$ cat src/rtl/izigzag_reorder.sv
// Inverse zigzag reorder for the decoder path.
// Takes 64 coefficients per 8x8 block in JPEG zigzag scan order and emits
// them in raster order (index = 8*row + col). Two 64-entry banks form a
// ping-pong buffer, so one block can be written while the previous one is
// read out at one coefficient per cycle.
//
// Ports:
//   clk, rst           clock, synchronous active-high reset
//   in_valid/in_ready  write handshake; in_ready is low only when the bank
//                      being written still holds an unread block
//   in_data            coefficient in zigzag order
//   in_sob             start-of-block marker, expected with the first word
//   out_valid/out_ready read handshake, registered output stage
//   out_data           coefficient in raster order
//   out_idx            raster index of out_data
//   out_sob            high with out_idx == 0
//   err_sob            one-cycle pulse when in_sob arrives mid-block
module izigzag_reorder #(
    parameter int unsigned DWIDTH = 12
) (
    input  logic              clk,
    input  logic              rst,
    input  logic              in_valid,
    output logic              in_ready,
    input  logic [DWIDTH-1:0] in_data,
    input  logic              in_sob,
    output logic              out_valid,
    input  logic              out_ready,
    output logic [DWIDTH-1:0] out_data,
    output logic [5:0]        out_idx,
    output logic              out_sob,
    output logic              err_sob
);

    localparam int unsigned IDX_W  = 6;
    localparam int unsigned ADDR_W = IDX_W + 1;
    localparam int unsigned DEPTH  = 2 ** ADDR_W;
    localparam logic [IDX_W-1:0] LAST_IDX = IDX_W'(63);

    // Zigzag scan position -> raster index (standard JPEG table).
    function automatic logic [IDX_W-1:0] zz2r(input logic [IDX_W-1:0] k);
        logic [IDX_W-1:0] r;
        r = '0;
        case (k)
            6'd0:  r = 6'd0;
            6'd1:  r = 6'd1;
            6'd2:  r = 6'd8;
            6'd3:  r = 6'd16;
            6'd4:  r = 6'd9;
            6'd5:  r = 6'd2;
            6'd6:  r = 6'd3;
            6'd7:  r = 6'd10;
            6'd8:  r = 6'd17;
            6'd9:  r = 6'd24;
            6'd10: r = 6'd32;
            6'd11: r = 6'd25;
            6'd12: r = 6'd18;
            6'd13: r = 6'd11;
            6'd14: r = 6'd4;
            6'd15: r = 6'd5;
            6'd16: r = 6'd12;
            6'd17: r = 6'd19;
            6'd18: r = 6'd26;
            6'd19: r = 6'd33;
            6'd20: r = 6'd40;
            6'd21: r = 6'd48;
            6'd22: r = 6'd41;
            6'd23: r = 6'd34;
            6'd24: r = 6'd27;
            6'd25: r = 6'd20;
            6'd26: r = 6'd13;
            6'd27: r = 6'd6;
            6'd28: r = 6'd7;
            6'd29: r = 6'd14;
            6'd30: r = 6'd21;
            6'd31: r = 6'd28;
            6'd32: r = 6'd35;
            6'd33: r = 6'd42;
            6'd34: r = 6'd49;
            6'd35: r = 6'd56;
            6'd36: r = 6'd57;
            6'd37: r = 6'd50;
            6'd38: r = 6'd43;
            6'd39: r = 6'd36;
            6'd40: r = 6'd29;
            6'd41: r = 6'd22;
            6'd42: r = 6'd15;
            6'd43: r = 6'd23;
            6'd44: r = 6'd30;
            6'd45: r = 6'd37;
            6'd46: r = 6'd44;
            6'd47: r = 6'd51;
            6'd48: r = 6'd58;
            6'd49: r = 6'd59;
            6'd50: r = 6'd52;
            6'd51: r = 6'd45;
            6'd52: r = 6'd38;
            6'd53: r = 6'd31;
            6'd54: r = 6'd39;
            6'd55: r = 6'd46;
            6'd56: r = 6'd53;
            6'd57: r = 6'd60;
            6'd58: r = 6'd61;
            6'd59: r = 6'd54;
            6'd60: r = 6'd47;
            6'd61: r = 6'd55;
            6'd62: r = 6'd62;
            6'd63: r = 6'd63;
            default: r = '0;
        endcase
        return r;
    endfunction

    // Both banks share one array; the top address bit selects the bank.
    logic [DWIDTH-1:0] mem [DEPTH];

    logic [1:0]       full;
    logic             wr_bank;
    logic             rd_bank;
    logic [IDX_W-1:0] wr_cnt;
    logic [IDX_W-1:0] rd_cnt;

    logic             wr_acc_c;
    logic             sob_err_c;
    logic [IDX_W-1:0] wr_idx_c;
    logic [ADDR_W-1:0] wr_addr_c;
    logic [ADDR_W-1:0] rd_addr_c;
    logic             wr_done_c;
    logic             rd_load_c;
    logic             rd_done_c;
    logic [1:0]       full_nxt_c;
    logic             wr_bank_nxt_c;

    // Write/read decode and next-state of the shared bank flags.
    always_comb begin
        wr_acc_c  = in_valid && in_ready;
        sob_err_c = wr_acc_c && in_sob && (wr_cnt != '0);
        // A misplaced in_sob restarts the block: this word becomes index 0.
        wr_idx_c  = sob_err_c ? '0 : wr_cnt;
        wr_addr_c = {wr_bank, zz2r(wr_idx_c)};
        wr_done_c = wr_acc_c && (wr_idx_c == LAST_IDX);

        rd_load_c = full[rd_bank] && (!out_valid || out_ready);
        rd_done_c = rd_load_c && (rd_cnt == LAST_IDX);
        rd_addr_c = {rd_bank, rd_cnt};

        // Completing write and completing read always hit different banks.
        full_nxt_c = full;
        if (wr_done_c) begin
            full_nxt_c[wr_bank] = 1'b1;
        end
        if (rd_done_c) begin
            full_nxt_c[rd_bank] = 1'b0;
        end
        wr_bank_nxt_c = wr_bank ^ wr_done_c;
    end

    // Coefficient storage; contents survive reset.
    always_ff @(posedge clk) begin
        if (wr_acc_c && !rst) begin
            mem[wr_addr_c] <= in_data;
        end
    end

    // Control state and registered outputs.
    always_ff @(posedge clk) begin
        if (rst) begin
            full      <= 2'b00;
            wr_bank   <= 1'b0;
            rd_bank   <= 1'b0;
            wr_cnt    <= '0;
            rd_cnt    <= '0;
            in_ready  <= 1'b1;
            out_valid <= 1'b0;
            out_data  <= '0;
            out_idx   <= '0;
            out_sob   <= 1'b0;
            err_sob   <= 1'b0;
        end else begin
            full    <= full_nxt_c;
            wr_bank <= wr_bank_nxt_c;
            // Derived from next-state flags so it equals !full[wr_bank] of
            // the coming cycle; a freed bank is writable one cycle later.
            in_ready <= !full_nxt_c[wr_bank_nxt_c];
            err_sob  <= sob_err_c;

            if (wr_acc_c) begin
                wr_cnt <= IDX_W'(wr_idx_c + IDX_W'(1));
            end

            if (rd_load_c) begin
                out_valid <= 1'b1;
                out_data  <= mem[rd_addr_c];
                out_idx   <= rd_cnt;
                out_sob   <= (rd_cnt == '0);
                rd_cnt    <= IDX_W'(rd_cnt + IDX_W'(1));
                if (rd_done_c) begin
                    rd_bank <= ~rd_bank;
                end
            end else if (out_ready) begin
                out_valid <= 1'b0;
            end
        end
    end

endmodule

$ cat config.mk
export PLATFORM = asap7
export DESIGN_NAME = izigzag_reorder
export DESIGN_NICKNAME = d
export VERILOG_FILES = /design/src/rtl/izigzag_reorder.sv
export SDC_FILE = /design/constraint.sdc
export NUM_CORES = 1
export LEC_CHECK = 0
export ABC_AREA = 1
export CORE_UTILIZATION = 64
export CORNER = WC
export DETAILED_ROUTE_END_ITERATION = 12
export DONT_BUFFER_PORTS = 1
export PLACE_DENSITY_LB_ADDON = 0.2
export SYNTH_ARGS = -nofsm -noshare
export SYNTH_HDL_FRONTEND = slang
export SYNTH_SLANG_ARGS = --single-unit
$ cat constraint.sdc
# times in ps, capacitances in fF
create_clock -name clk -period 730 [get_ports clk]
set_input_delay 36.5 -clock clk [delete_from_list [all_inputs] [get_ports clk]]
set_output_delay 36.5 -clock clk [all_outputs]
set_load 5 [all_outputs]
$ cat asap7_excerpts/config.mk
# Some lines of asap7/config.mk
# The design's config.mk overrides what is set with ?=.
export DONT_USE_CELLS          = *x1p*_ASAP7* *xp*_ASAP7*
export DONT_USE_CELLS          += SDF* ICG*
export IO_PLACER_H             ?= M4
export IO_PLACER_V             ?= M5
export PLACE_DENSITY ?= 0.60
export MIN_ROUTING_LAYER       ?= M2
export MIN_CLK_ROUTING_LAYER   ?= M4
export MAX_ROUTING_LAYER       ?= M7
$ cat asap7_excerpts/tech.lef
# Some lines of asap7/lef/asap7_tech_1x_201209.lef
LAYER M2
  TYPE ROUTING ;
  DIRECTION HORIZONTAL ;
  WIDTH 0.018 ;
  PITCH 0.045 0.036 ;
END M2
LAYER M3
  TYPE ROUTING ;
  DIRECTION VERTICAL ;
  PITCH 0.036 ;
  WIDTH 0.018 ;
END M3
LAYER M4
  TYPE ROUTING ;
  DIRECTION HORIZONTAL ;
  PITCH 0.048 ;
  WIDTH 0.024 ;
END M4
LAYER M5
  TYPE ROUTING ;
  DIRECTION VERTICAL ;
  PITCH 0.048 ;
  WIDTH 0.024 ;
END M5
LAYER M6
  TYPE ROUTING ;
  DIRECTION HORIZONTAL ;
  PITCH 0.064 ;
  WIDTH 0.032 ;
END M6
LAYER M7
  TYPE ROUTING ;
  DIRECTION VERTICAL ;
  PITCH 0.064 ;
  WIDTH 0.032 ;
  TYPE ROUTING ;
  DIRECTION VERTICAL ;
END M7
# Some lines of asap7/lef/asap7sc7p5t_28_R_1x_220121a.lef
SITE asap7sc7p5t
  CLASS CORE ;
  SIZE 0.054 BY 0.270 ;
END asap7sc7p5t
$ cat asap7_excerpts/setRC.tcl
# Some lines of asap7/setRC.tcl
# kohm/um and fF/um, for estimates until the routed wires are extracted.
set_layer_rc -layer M2 -resistance 4.62311E-02 -capacitance 1.84542E-01
set_layer_rc -layer M3 -resistance 3.63251E-02 -capacitance 1.53955E-01
set_layer_rc -layer M4 -resistance 2.03083E-02 -capacitance 1.89434E-01
set_layer_rc -layer M5 -resistance 1.93005E-02 -capacitance 1.71593E-01
set_layer_rc -layer M6 -resistance 1.18619E-02 -capacitance 1.76146E-01
set_layer_rc -layer M7 -resistance 1.25311E-02 -capacitance 1.47030E-01
set_wire_rc -signal -resistance 3.23151E-02 -capacitance 1.73323E-01
set_wire_rc -clock -resistance 5.13971E-02 -capacitance 1.44549E-01
$ cat asap7_excerpts/cells.lib
/* Excerpt of the cell library that the flow read, with its values unchanged. It holds, for a
   selection of cell families, the type with the most total area after synthesis of the first run.
   It also covers part of the worst setup path after synthesis of the first run. Some of that path's
   arcs have their delay table, in full. Further tables are examples, with their first few index
   points only. All files have the units and conditions of the first. Other cells, attributes and
   tables are omitted. */
/* asap7/lib/NLDM/asap7sc7p5t_AO_RVT_SS_nldm_211120.lib.gz */
library (asap7sc7p5t_AO_RVT_SS_nldm_211120) {
  delay_model : table_lookup;
  capacitive_load_unit (1,ff);
  leakage_power_unit : "1pW";
  time_unit : "1ps";
  voltage_unit : "1V";
  nom_temperature : 100;
  nom_voltage : 0.63;
  operating_conditions (PVT_0P63V_100C) {
    process : 1;
    temperature : 100;
    voltage : 0.63;
  }
  cell (AO21x1_ASAP7_75t_R) {
    area : 0.08748;
    leakage_power () {
      value : 1595.57;
    }
    pin (Y) {
      direction : output;
      function : "(A1 * A2) + (B)";
    }
    pin (A1) {
      direction : input;
      capacitance : 0.514506;
    }
    pin (A2) {
      direction : input;
      capacitance : 0.528252;
    }
    pin (B) {
      direction : input;
      capacitance : 0.529141;
    }
  }
}
/* asap7/lib/NLDM/asap7sc7p5t_OA_RVT_SS_nldm_211120.lib.gz */
library (asap7sc7p5t_OA_RVT_SS_nldm_211120) {
  cell (OAI21x1_ASAP7_75t_R) {
    area : 0.11664;
    leakage_power () {
      value : 1909.21;
    }
    pin (Y) {
      direction : output;
      function : "(!A1 * !A2) + (!B)";
    }
    pin (A1) {
      direction : input;
      capacitance : 1.02824;
    }
    pin (A2) {
      direction : input;
      capacitance : 0.874367;
    }
    pin (B) {
      direction : input;
      capacitance : 1.16756;
    }
  }
}
/* asap7/lib/NLDM/asap7sc7p5t_SEQ_RVT_SS_nldm_220123.lib */
library (asap7sc7p5t_SEQ_RVT_SS_nldm_220123) {
  lu_table_template (delay_template_7x7) {
    variable_1 : input_net_transition;
    variable_2 : total_output_net_capacitance;
  }
  power_lut_template (passive_power_template_7x1) {
    variable_1 : input_transition_time;
  }
  cell (DFFHQNx1_ASAP7_75t_R) {
    area : 0.2916;
    leakage_power () {
      value : 3148.24;
    }
    pin (QN) {
      direction : output;
      function : "IQN";
      timing () {
        related_pin : "CLK";
        timing_sense : non_unate;
        timing_type : rising_edge;
        cell_fall (delay_template_7x7) {
          index_1 ("5, 10, 20, 40, 80, 160, 320");
          index_2 ("0.72, 1.44, 2.88, 5.76, 11.52, 23.04, 46.08");
          values ( \
            "68.9433, 77.2515, 90.3294, 109.369, 140.568, 197.644, 309.42", \
            "70.7562, 79.0601, 92.1511, 111.196, 142.39, 199.458, 311.233", \
            "74.375, 82.6789, 95.7604, 114.813, 145.952, 203.077, 314.854", \
            "81.2066, 89.5065, 102.591, 121.647, 152.842, 209.916, 321.694", \
            "91.8459, 100.137, 113.216, 132.27, 163.476, 220.554, 332.333", \
            "106.723, 115.02, 128.135, 147.19, 178.431, 235.508, 347.295", \
            "127.73, 135.986, 149.019, 168.13, 199.333, 256.593, 368.331" \
          );
        }
      }
    }
    pin (CLK) {
      direction : input;
      capacitance : 0.446638;
      internal_power () {
        when : "(!D * !QN)";
        fall_power (passive_power_template_7x1) {
          index_1 ("5, 10");
          values ( \
            "0.451302, 0.449199" \
          );
        }
      }
    }
    pin (D) {
      direction : input;
      capacitance : 0.524726;
    }
    ff (IQN,IQNN) {
      clocked_on : "CLK";
      next_state : "!D";
    }
  }
}
/* asap7/lib/NLDM/asap7sc7p5t_SIMPLE_RVT_SS_nldm_211120.lib.gz */
library (asap7sc7p5t_SIMPLE_RVT_SS_nldm_211120) {
  lu_table_template (delay_template_7x7_x1) {
    variable_1 : input_net_transition;
    variable_2 : total_output_net_capacitance;
  }
  cell (NAND3x1_ASAP7_75t_R) {
    area : 0.16038;
    leakage_power () {
      value : 1108.92;
    }
    pin (Y) {
      direction : output;
      function : "(!A) + (!B) + (!C)";
    }
    pin (A) {
      direction : input;
      capacitance : 1.2053;
    }
    pin (B) {
      direction : input;
      capacitance : 1.17111;
    }
    pin (C) {
      direction : input;
      capacitance : 1.11928;
    }
  }
  cell (NOR2x1_ASAP7_75t_R) {
    area : 0.08748;
    pin (Y) {
      direction : output;
      function : "(!A * !B)";
      timing () {
        related_pin : "B";
        timing_sense : negative_unate;
        timing_type : combinational;
        cell_fall (delay_template_7x7_x1) {
          index_1 ("5, 10, 20, 40, 80, 160, 320");
          index_2 ("0.72, 1.44, 2.88, 5.76, 11.52, 23.04, 46.08");
          values ( \
            "10.1934, 13.9223, 20.9734, 34.9962, 62.8774, 118.555, 229.875", \
            "11.8605, 15.5936, 22.746, 36.7519, 64.6009, 120.45, 231.687", \
            "15.4593, 19.281, 26.4083, 40.5106, 68.3756, 124.102, 235.211", \
            "20.5977, 25.8017, 33.9297, 48.0459, 75.9674, 131.651, 242.712", \
            "27.8939, 35.2207, 46.3748, 63.4005, 91.3216, 146.939, 257.706", \
            "38.4387, 48.4326, 64.1508, 87.6635, 122.453, 178.686, 287.481", \
            "53.7454, 67.3051, 89.0294, 120.683, 169.392, 239.551, 352.34" \
          );
        }
      }
    }
    pin (A) {
      direction : input;
      capacitance : 0.940205;
    }
    pin (B) {
      direction : input;
      capacitance : 0.955654;
    }
  }
}
# Yosys cells after proc, flatten, opt, wreduce, memory -nomap -nowiden
# Memory sizes are Yosys's and may differ from the RTL's. A register that Yosys moved wholly into a read port is not among the register bits.
# Cells that the tools add are included.
[classes]
add_sub_neg = 2
mul = 0
div = 0
order_cmp = 5
eq_ne = 2
shifts = 0
mux = 15
bitwise_logic = 5
reduce_logical = 17
[ops]
columns = ["op", "n"]
rows = [
  ["$add A6 B1 Y6 const B", 2],
  ["$eq A6 B6 Y1 const B", 2],
  ["$mux W1", 10],
  ["$logic_and A1 B1 Y1", 9],
  ["$logic_not A6 Y1", 1],
  ["$lt A1 B2 Y1 const B", 3],
  ["$mux W6", 1],
  ["$reduce_bool A6 Y1", 1],
  ["$mux W2", 2],
  ["$logic_not A1 Y1", 3],
  ["$and A2 B2 Y2", 1],
  ["$demux W1 S1", 2],
  ["$ge A1 B1 Y1 const B", 2],
  ["$not A2 Y2", 1],
  ["$or A2 B2 Y2", 1],
  ["$reduce_and A2 Y1", 1],
  ["$reduce_bool A2 Y1", 1],
  ["$logic_or A1 B1 Y1", 1],
  ["$not A1 Y1", 1],
  ["$xor A1 B1 Y1", 1],
]
[word_totals]
regBits = 26
latchBits = 0
ram_bits = 1536
rom_bits = 384
out_inout_bits = 22
mem_count = 2
[memory_table]
columns = ["memory", "depth", "word_bits", "rd", "rd_clocked_by_memory_dff", "write_ports", "line_no", "source"]
rows = [
  ["mem", 128, 12, 1, 1, 1, "115", "logic [DWIDTH-1:0] mem [DEPTH];"],
  ["(name not given)", 64, 6, 1, 0, 0, "44", "case (k)"],
]

# Depth between registers and ports, before layout
# Gate-level depths: netlist of the first run.
[logic_depth]
depth_word = 12
mapped_depth = 17
depth_no_buf = 13

# Worst setup path before layout of the first run
# OpenSTA, ideal clock, no wires.
[synth_path]
path_type = "reg-to-reg"
startpoint = "register in_ready"
endpoint = "memory mem[81][10]"
arrival_time_ps = 679.8
required_time_ps = 700.1
setup_slack_ps = 20.3
stages_incl_launch_ff = 17
path_buffers = 3
period_less_slack_ps = 709.7
cell_sequence = "DFFHQNx1 INVx4 NAND2x1 BUFx3 OAI21x1 NOR2x1 NAND2x1 NAND2x1 INVx1 OAI21x1 AOI21x1 OAI21x1 NOR2x2 BUFx3 NAND2x1 BUFx3 OAI21x1"
[synth_via]
elab_chain_cells = 5
elab_cells_between_ends = 8
classes_between = "3 x mux; 4 x reduce/logical; 1 x memory"
[synth_rtl]
columns = ["element", "line_no", "source"]
rows = [
  ["start: declaration", "24", "output logic in_ready,"],
  ["start signal: assignment", "184", "in_ready <= !full_nxt_c[wr_bank_nxt_c];"],
  ["$logic_and A1 B1 Y1 *", "136", "wr_acc_c = in_valid && in_ready;"],
  ["$logic_and A1 B1 Y1 (2 in a row)", "137", "sob_err_c = wr_acc_c && in_sob && (wr_cnt != '0);"],
  ["$mux W6", "139", "wr_idx_c = sob_err_c ? '0 : wr_cnt;"],
  ["$mem_v2 Z64 W6", "-", ""],
  ["end: declaration", "115", ""],
]
# Every way passes the cells marked *; elsewhere a longest branch is shown, timed or not.

# Worst setup path in the final report of the first run
[layout_path]
startpoint = "register in_ready"
endpoint = "memory mem[114][8]"
# Same word-level chain as after synthesis.

# Use of the excerpt's cells after synthesis of the first run
[synth_cells_by_type]
columns = ["cell_type", "n", "total_area_um2"]
rows = [
  ["DFFHQNx1", 1574, 458.978],
  ["OAI21x1", 2660, 310.262],
  ["NAND3x1", 780, 125.096],
  ["AO21x1", 995, 87.043],
  ["NOR2x1", 198, 17.321],
  ["types not in the excerpt (29)", 4743, 360.213],
  ["total", 10950, 1358.914],
]

# Slew, load and delay along the worst setup path after synthesis of the first run
# OpenSTA, ideal clock, no wires.
[synth_path_start]
path_type = "reg-to-reg"
launch_clock_arrival_ps = 0.0
[synth_arcs]
columns = ["cell_type", "pins", "edge_in_out", "input_transition_ps", "fanout", "load_cap_fF", "arc_delay_ps", "t_out_ps"]
rows = [
  ["DFFHQNx1", "CLK to QN", "rise to fall", 0.0, 2, 3.98, 95.8, 95.8],
  ["INVx4", "A to Y", "fall to rise", 65.1, 3, 8.39, 37.5, 133.3],
  ["NAND2x1", "B to Y", "rise to fall", 46.0, 2, 1.46, 23.8, 157.1],
  ["BUFx3", "A to Y", "fall to fall", 26.6, 10, 6.70, 43.0, 200.1],
  ["OAI21x1", "A2 to Y", "fall to rise", 29.5, 6, 5.20, 49.9, 250.0],
  ["NOR2x1", "B to Y", "rise to fall", 84.9, 2, 1.80, 38.9, 288.9],
  ["NAND2x1", "B to Y", "fall to rise", 39.1, 4, 3.42, 42.3, 331.2],
  ["NAND2x1", "B to Y", "rise to fall", 63.8, 3, 2.14, 31.4, 362.7],
  ["INVx1", "A to Y", "fall to rise", 36.4, 1, 0.87, 20.6, 383.3],
  ["OAI21x1", "A2 to Y", "rise to fall", 23.9, 1, 0.88, 16.5, 399.8],
  ["AOI21x1", "A2 to Y", "fall to rise", 26.1, 4, 4.07, 41.8, 441.5],
  ["OAI21x1", "B to Y", "rise to fall", 68.9, 2, 2.88, 40.7, 482.2],
  ["NOR2x2", "B to Y", "fall to rise", 46.6, 7, 6.13, 40.1, 522.3],
  ["BUFx3", "A to Y", "rise to rise", 56.2, 10, 9.24, 56.0, 578.4],
  ["NAND2x1", "B to Y", "rise to fall", 50.2, 3, 2.33, 29.8, 608.2],
  ["BUFx3", "A to Y", "fall to fall", 38.9, 10, 8.72, 50.9, 659.0],
  ["OAI21x1", "A2 to Y", "fall to rise", 36.1, 1, 0.52, 20.8, 679.8],
]
[synth_capture]
arrival_time_ps = 679.8
required_time_ps = 700.1
setup_slack_ps = 20.3

==> reports/metrics.yaml, run 1 <==
p_leak_nw: 19700
coreArea_mm2: 0.00211
fmax_mhz: 1380
hpwl_um: 22900
grt_overflow_total: 0
cp_max_fo: 12
seq_area_frac_synth_pct: 33.8
cts_buffers: 90
first_global_vias: 85546
end_kind: "flop"
hp-class: "in -> reg"
busiest_layer: "M2"
syn_to_final_growth_pct: 5.43
max_cap_violations: 0
violations: "max-slew violations"
crit_type: "reg -> reg"
synth_largest_area_cell: "DFFHQNx1"
status: "finished, violations left"
yosys_warnings: 1
m4_usage_pct: 4.89
fin_crit_sh_pct: 99.3
avgViaCountPerCell: 8.76
cp.arrival_ps: 840
clk_pin_slew_ps: 22
grt_util_m3_pct: 38.1
r2r_cells: 13
portBuffers: 0
place.gp.congestion: 0.639
cts_tree: "done"
post_drt_wl_per_cell_um: 3.23
m2_usage_pct: 42.4
yosys.area.top_type_share_pct: 33.8
hold_viol: 0
drv_slew: 14
start_util_pct: 64.3
dieArea_mm2: 0.00231
pwr_density_cell_mw_per_mm2: 3280
final-setup-viol-count: 0
synthCells: 10950
rows: 170
synth_area_mm2: 0.00136
fin_skew_ps: 19.8
finalWirelength_um: 36300
drt-m2-wl_um: 11500
worst_pin_slew_ps: 327
cts_root_buf: "BUFx16f"
drive_gt1_share_pct: 15.4
grt_max_degree: 72
slew_headroom_pct: -2.15
m4_length_um: 5610
final_common_cell: "OAI21x1"
avgSynthCellArea_um2: 0.124
drcViolationCount: 0
rsz0062_at_grt: "yes"
die_y_um: 48.1
grt_pass1_wl_um: 52300
ys_ff_latch: 1574
clock_latency_ps: 154
m3_length_um: 18100
ioPinCount: 39
hold_slack_ps: 7.01
clockBufferDepth: 3
syn_nets: 10967
mostFrequentLayoutCells: "OAI21x1 (2660), INVx1 (1583), DFFHQNx1 (1568)"
vias: 98623
ir_worst_vdd_v: 0.00242
grtUsageTotal_pct: 18.2
fin_nets: 10769
nFillCells: 10577
synthDistinctLibCells: 34
min_path_cells: 4
clkSinkCount: 1574
drt_first_iter_violations: 1681
die_x_um: 48.1
cts_max_level: 3
final_antenna_net_count: 0
critPathRequiredTime_ps: 845
synthTopCellsByArea: "DFFHQNx1 (34%), OAI21x1 (23%), NAND3x1 (9.2%)"
start_kind: "flop"
firstDrtPassIters: 4
setup_tns_ps: 0
n_antenna_cell: 0
min_period_ps: 725
[through the flow]
stage	worst slack, ps	instances	instance area (µm²)	utilization [%]	total power [mW]
final	5.04	11252	1430	67.8	4.70
after global routing	-6.68	11252	1430	67.8	4.76
after CTS	-10.4	11181	1420	67.1	4.66
after detailed placement	-5.74	10970	1360	64.3	2.73
after global placement	-2.44	10970	1360	64.3	2.72
after floorplan	20.3	10950	1360	-	2.68
[cell usage after synthesis, drive strengths merged]
master / count
NOR2: 206
AO21: 995
AOI21: 199
INV: 1613
OA21: 582
NAND3: 793
OA211: 3
AND2: 30
OR4: 1
OAI21: 2660
DFFHQN: 1574
NAND2: 1094
BUF: 1083
OR5: 1
AOI221: 12
AND4: 2
AOI211: 1
OA22: 1
AND3: 85
NOR3: 13
XOR2: 1
OR3: 1
[power breakdown]
group	switching, mW	internal [mW]	leakage [nW]	total, mW
Combinational	0.358	0.188	14600	0.561
Clock	0.756	1.20	1140	1.96
Sequential	0.0310	2.14	3990	2.17
[layout make-up]
class                   instances  area (µm²)  area share [%]
clock buffers                 146        49.8            3.48
well taps                     426        12.4           0.867
flip-flops and latches       1574         459            32.0
repair buffers                793        95.7            6.68
inverters                    1613        71.5            4.99
multi-input cells            6680         742            51.8
clock inverters                20        2.42           0.169
[registers in the layout, indices dropped and copies added, names as in the netlist]
signal / cells
full: 2
out_data: 12
out_sob: 1
wr_bank: 1
rd_bank: 1
out_valid: 1
err_sob: 1
wr_cnt: 6
rd_cnt: 6
out_idx: 6
in_ready: 1
mem: 1536
[kinds of logic after synthesis]
logic type,Yosys count,synth area share (%)
DFF,1574,33.8
xor gates and xnor gates,1,0.0118
buffers and inverters,2696,11.8
and+or+nand+nor,2226,18.9
AOI/OAI and AO/OA,4453,35.5
[per-layer routing]
metal / vias to the layer above / share of wire [%]
M1: 35194 / -
M2: 54666 / 32
M3: 8068 / 50
M4: 667 / 15
M5: 28 / 2.9
M6: 0 / 0.088
M7: - / 0
[worst paths after layout]
| path | startpoint | to | slack, ps |
|---|---|---|---|
| worst min-delay path | in_data[11] | mem[4][11]$_DFFE_PP_ | 7 |
| worst max-delay path | in_ready$_SDFF_PP1_ | mem[114][8]$_DFFE_PP_ | 5 |
| worst max register to register | in_ready$_SDFF_PP1_ | mem[114][8]$_DFFE_PP_ | 5 |
| worst min register to register | mem[58][3]$_DFFE_PP_ | mem[58][3]$_DFFE_PP_ | 89 |
[critical path: stages (launching register included)]
cell      delay, ps
DFFHQNx1        105
NOR2x2           43
AOI21x1          42
BUFx2            42
BUFx2            47
AO21x1           42
OAI21x1          21
AOI21x1          29
NOR2x2           39
BUFx3            60
NOR3x2           56
BUFx2            98
NAND3x1          30
NAND2x1          25
[what timing repair did]
action,in CTS,in global routing
pin swaps,3,17
hold endpoints to repair,899,78
gates cloned,0,2
setup endpoints to repair,430,1460
setup buffers,7,32
hold buffers,38,16
Power figures use the tool's default switching activity.
==> inputs of run 2 (changes only) <==
--- a/config.mk
+++ b/config.mk
@@ -6,7 +6,7 @@
 export NUM_CORES = 1
 export LEC_CHECK = 0
 export ABC_AREA = 1
-export CORE_UTILIZATION = 64
+export CORE_UTILIZATION = 25
 export CORNER = WC
 export DETAILED_ROUTE_END_ITERATION = 12
 export DONT_BUFFER_PORTS = 1
==> run 2 against run 1 <==
  * Maximum frequency rose by 1.4%
  * Clock skew is 0.11 ps higher
  * Wire length grew 26%
  * Cell count up 5.1%
  * Utilization down 41 points
  * Non-clock buffer count rose by 155
  * Count of clock-buffer cells in the layout increased by 28
  * Combinational power is 4.3% higher
  * Power rose by 6.1%
  * Critical path type unchanged
  * The run now ends clean
  * Via count rose by 2.0%
  * Largest cell class unchanged
  * First-iteration DRC count decreased by 22%
  * Critical path depth rose by 2
==> reports/metrics.yaml, run 2 (synthesized netlist as in run 1, its figures left out) <==
drcViolationCount: 0
die_y_um: 75.7
hpwl_um: 29100
drt_first_iter_violations: 1314
place_inst: 11461
coreArea_mm2: 0.00541
slew_headroom_pct: 9.45
n_antenna_cell: 0
hold_viol: 0
cp.arrival_ps: 853
ioPinCount: 39
max_cap_violations: 0
final_antenna_net_count: 0
fin_skew_ps: 19.9
drv_slew: 0
largest_reg_flops: 1536
fin_crit_sh_pct: 97.9
worst_pin_slew_ps: 290
fin_nets: 10942
finalWirelength_um: 45700
cts_buffers: 108
finalInstanceArea_mm2: 0.00147
cts_max_level: 3
critPathRequiredTime_ps: 868
clockBufferDepth: 4
portBuffers: 0
die_x_um: 75.7
clock_latency_ps: 172
largest_register: "mem"
fin_util_pct: 27.2
syn_to_final_growth_pct: 8.27
fin_cells: 11829
first_global_vias: 85981
hp-class: "in -> reg"
pwr_density_cell_mw_per_mm2: 3390
clkSinkCount: 1574
min_period_ps: 715
grt_max_degree: 65
grtUsageTotal_pct: 9.22
avgViaCountPerCell: 8.50
post_drt_wl_per_cell_um: 3.86
setup_tns_ps: 0
rsz0062_at_grt: "yes"
min_path_cells: 6
final-setup-viol-count: 0
p_leak_nw: 20400
crit_type: "reg -> reg"
top_regs: "mem x1536, out_data x12"
cts_root_buf: "BUFx16f"
grt_pass1_wl_um: 62200
grt_overflow_total: 0
start_kind: "flop"
ir_worst_vdd_v: 0.00206
place.gp.congestion: 0.571
r2r_setup_slack_ps: 15
fmax_mhz: 1400
mostFrequentLayoutCells: "OAI21x1 (2660), INVx1 (1582), DFFHQNx1 (1568)"
drive_gt1_share_pct: 16.8
final_common_cell: "OAI21x1"
status: "complete, no violations"
r2r_cells: 15
end_kind: "flop"
hp-start: "in_data[9]"
cp_max_fo: 14
r2r_start: "in_ready$_SDFF_PP1_"
cts_tree: "done"
vias: 100605
min_to: "mem[78][9]$_DFFE_PP_"
placed_area_mm2: 0.00138
timing.rr.end: "mem[37][4]$_DFFE_PP_"
clk_pin_slew_ps: 22
start_util_pct: 25.1
firstDrtPassIters: 4
rows: 272
dieArea_mm2: 0.00573
-- run 2: changes by cell type in the layout (fill, tap and decap cells not counted), moves of 6 or more --
| cell | previous run | this run |
|---|---|---|
| BUFx2 | 260 | 352 |
| BUFx3 | 135 | 158 |
| BUFx12f | 14 | 30 |
| BUFx24 | 111 | 127 |
| BUFx4f | 28 | 43 |
| BUFx10 | 37 | 50 |
| NAND2x1 | 1069 | 1078 |
| NAND2x2 | 25 | 16 |
| BUFx16f | 10 | 16 |
-- run 2: power breakdown --
| group | switching [mW] | internal (mW) | leakage [nW] |
|---|---|---|---|
| sequential | 0.0318 | 2.14 | 3990 |
| combinational | 0.376 | 0.193 | 15100 |
| clock | 0.816 | 1.40 | 1320 |
-- run 2: timing repair --
item                                    in CTS  in global routing
endpoints found under the hold margin      914                 39
hold buffers                                79                  9
pin swaps                                    3                 24
cloned                                       0                  4
endpoints found under the setup margin     545               1369
setup buffers                                8                 51
-- run 2: worst max-delay path by stage --
| stage | startpoint | endpoint | slack [ps] | cells after the start |
|---|---|---|---|---|
| 2_1_floorplan | in_ready$_SDFF_PP1_ | mem[81][10]$_DFFE_PP_ | 20 | 16 |
| 5_1_grt | in_ready$_SDFF_PP1_ | mem[11][4]$_DFFE_PP_ | -8 | 14 |
| 3_3_place_gp | in_ready$_SDFF_PP1_ | mem[52][11]$_DFFE_PP_ | -19 | 15 |
| 3_5_place_dp | in_ready$_SDFF_PP1_ | mem[52][0]$_DFFE_PP_ | -19 | 15 |
| 4_1_cts | in_ready$_SDFF_PP1_ | mem[66][6]$_DFFE_PP_ | -3 | 15 |
| 6_report | in_ready$_SDFF_PP1_ | mem[37][4]$_DFFE_PP_ | 15 | 15 |
-- run 2: area by class of cell --
| type | instances | area [µm²] |
|---|---|---|
| Multi-Input combinational cell | 6680 | 742 |
| Tap cell | 818 | 23.9 |
| Sequential cell | 1574 | 459 |
| Clock buffer | 174 | 58.2 |
| Clock inverter | 22 | 2.76 |
| Inverter | 1613 | 71.6 |
| Fill cell | 23522 | 3940 |
| Timing Repair Buffer | 948 | 114 |
-- run 2: metal layers --
layer	up-vias	global-route usage (%)	routed length (µm)
M1	35551	-	-
M2	59625	23.2	19600
M3	5035	18.9	22000
M4	394	1.69	3430
M5	0	0.818	554
M6	0	0.00107	0
M7	-	0.0201	0
-- run 2: critical path: stages, from the launching register on --
cell and delay, ps:
DFFHQNx1 103, INVx4 29, NAND2x2 31, OAI21x1 34, BUFx2 42, OAI21x1 40, AOI21x1 34, OAI21x1 25
NAND2x1 21, OAI21x1 42, NOR2x1 45, NAND2x1 41, BUFx10 51, BUFx4f 68, OAI21x1 29, OAI21x1 15
-- run 2: per-stage QoR --
| stage | hold WS [ps] | setup slack, ps | total power [mW] |
|---|---|---|---|
| after floorplan | 67.2 | 20.3 | 2.68 |
| after global placement | 58.7 | -19.0 | 2.75 |
| after detailed placement | 56.7 | -18.7 | 2.76 |
| after CTS | 0.676 | -2.98 | 4.98 |
| after global routing | 3.90 | -7.87 | 5.09 |
| final | 18.0 | 15.0 | 4.98 |
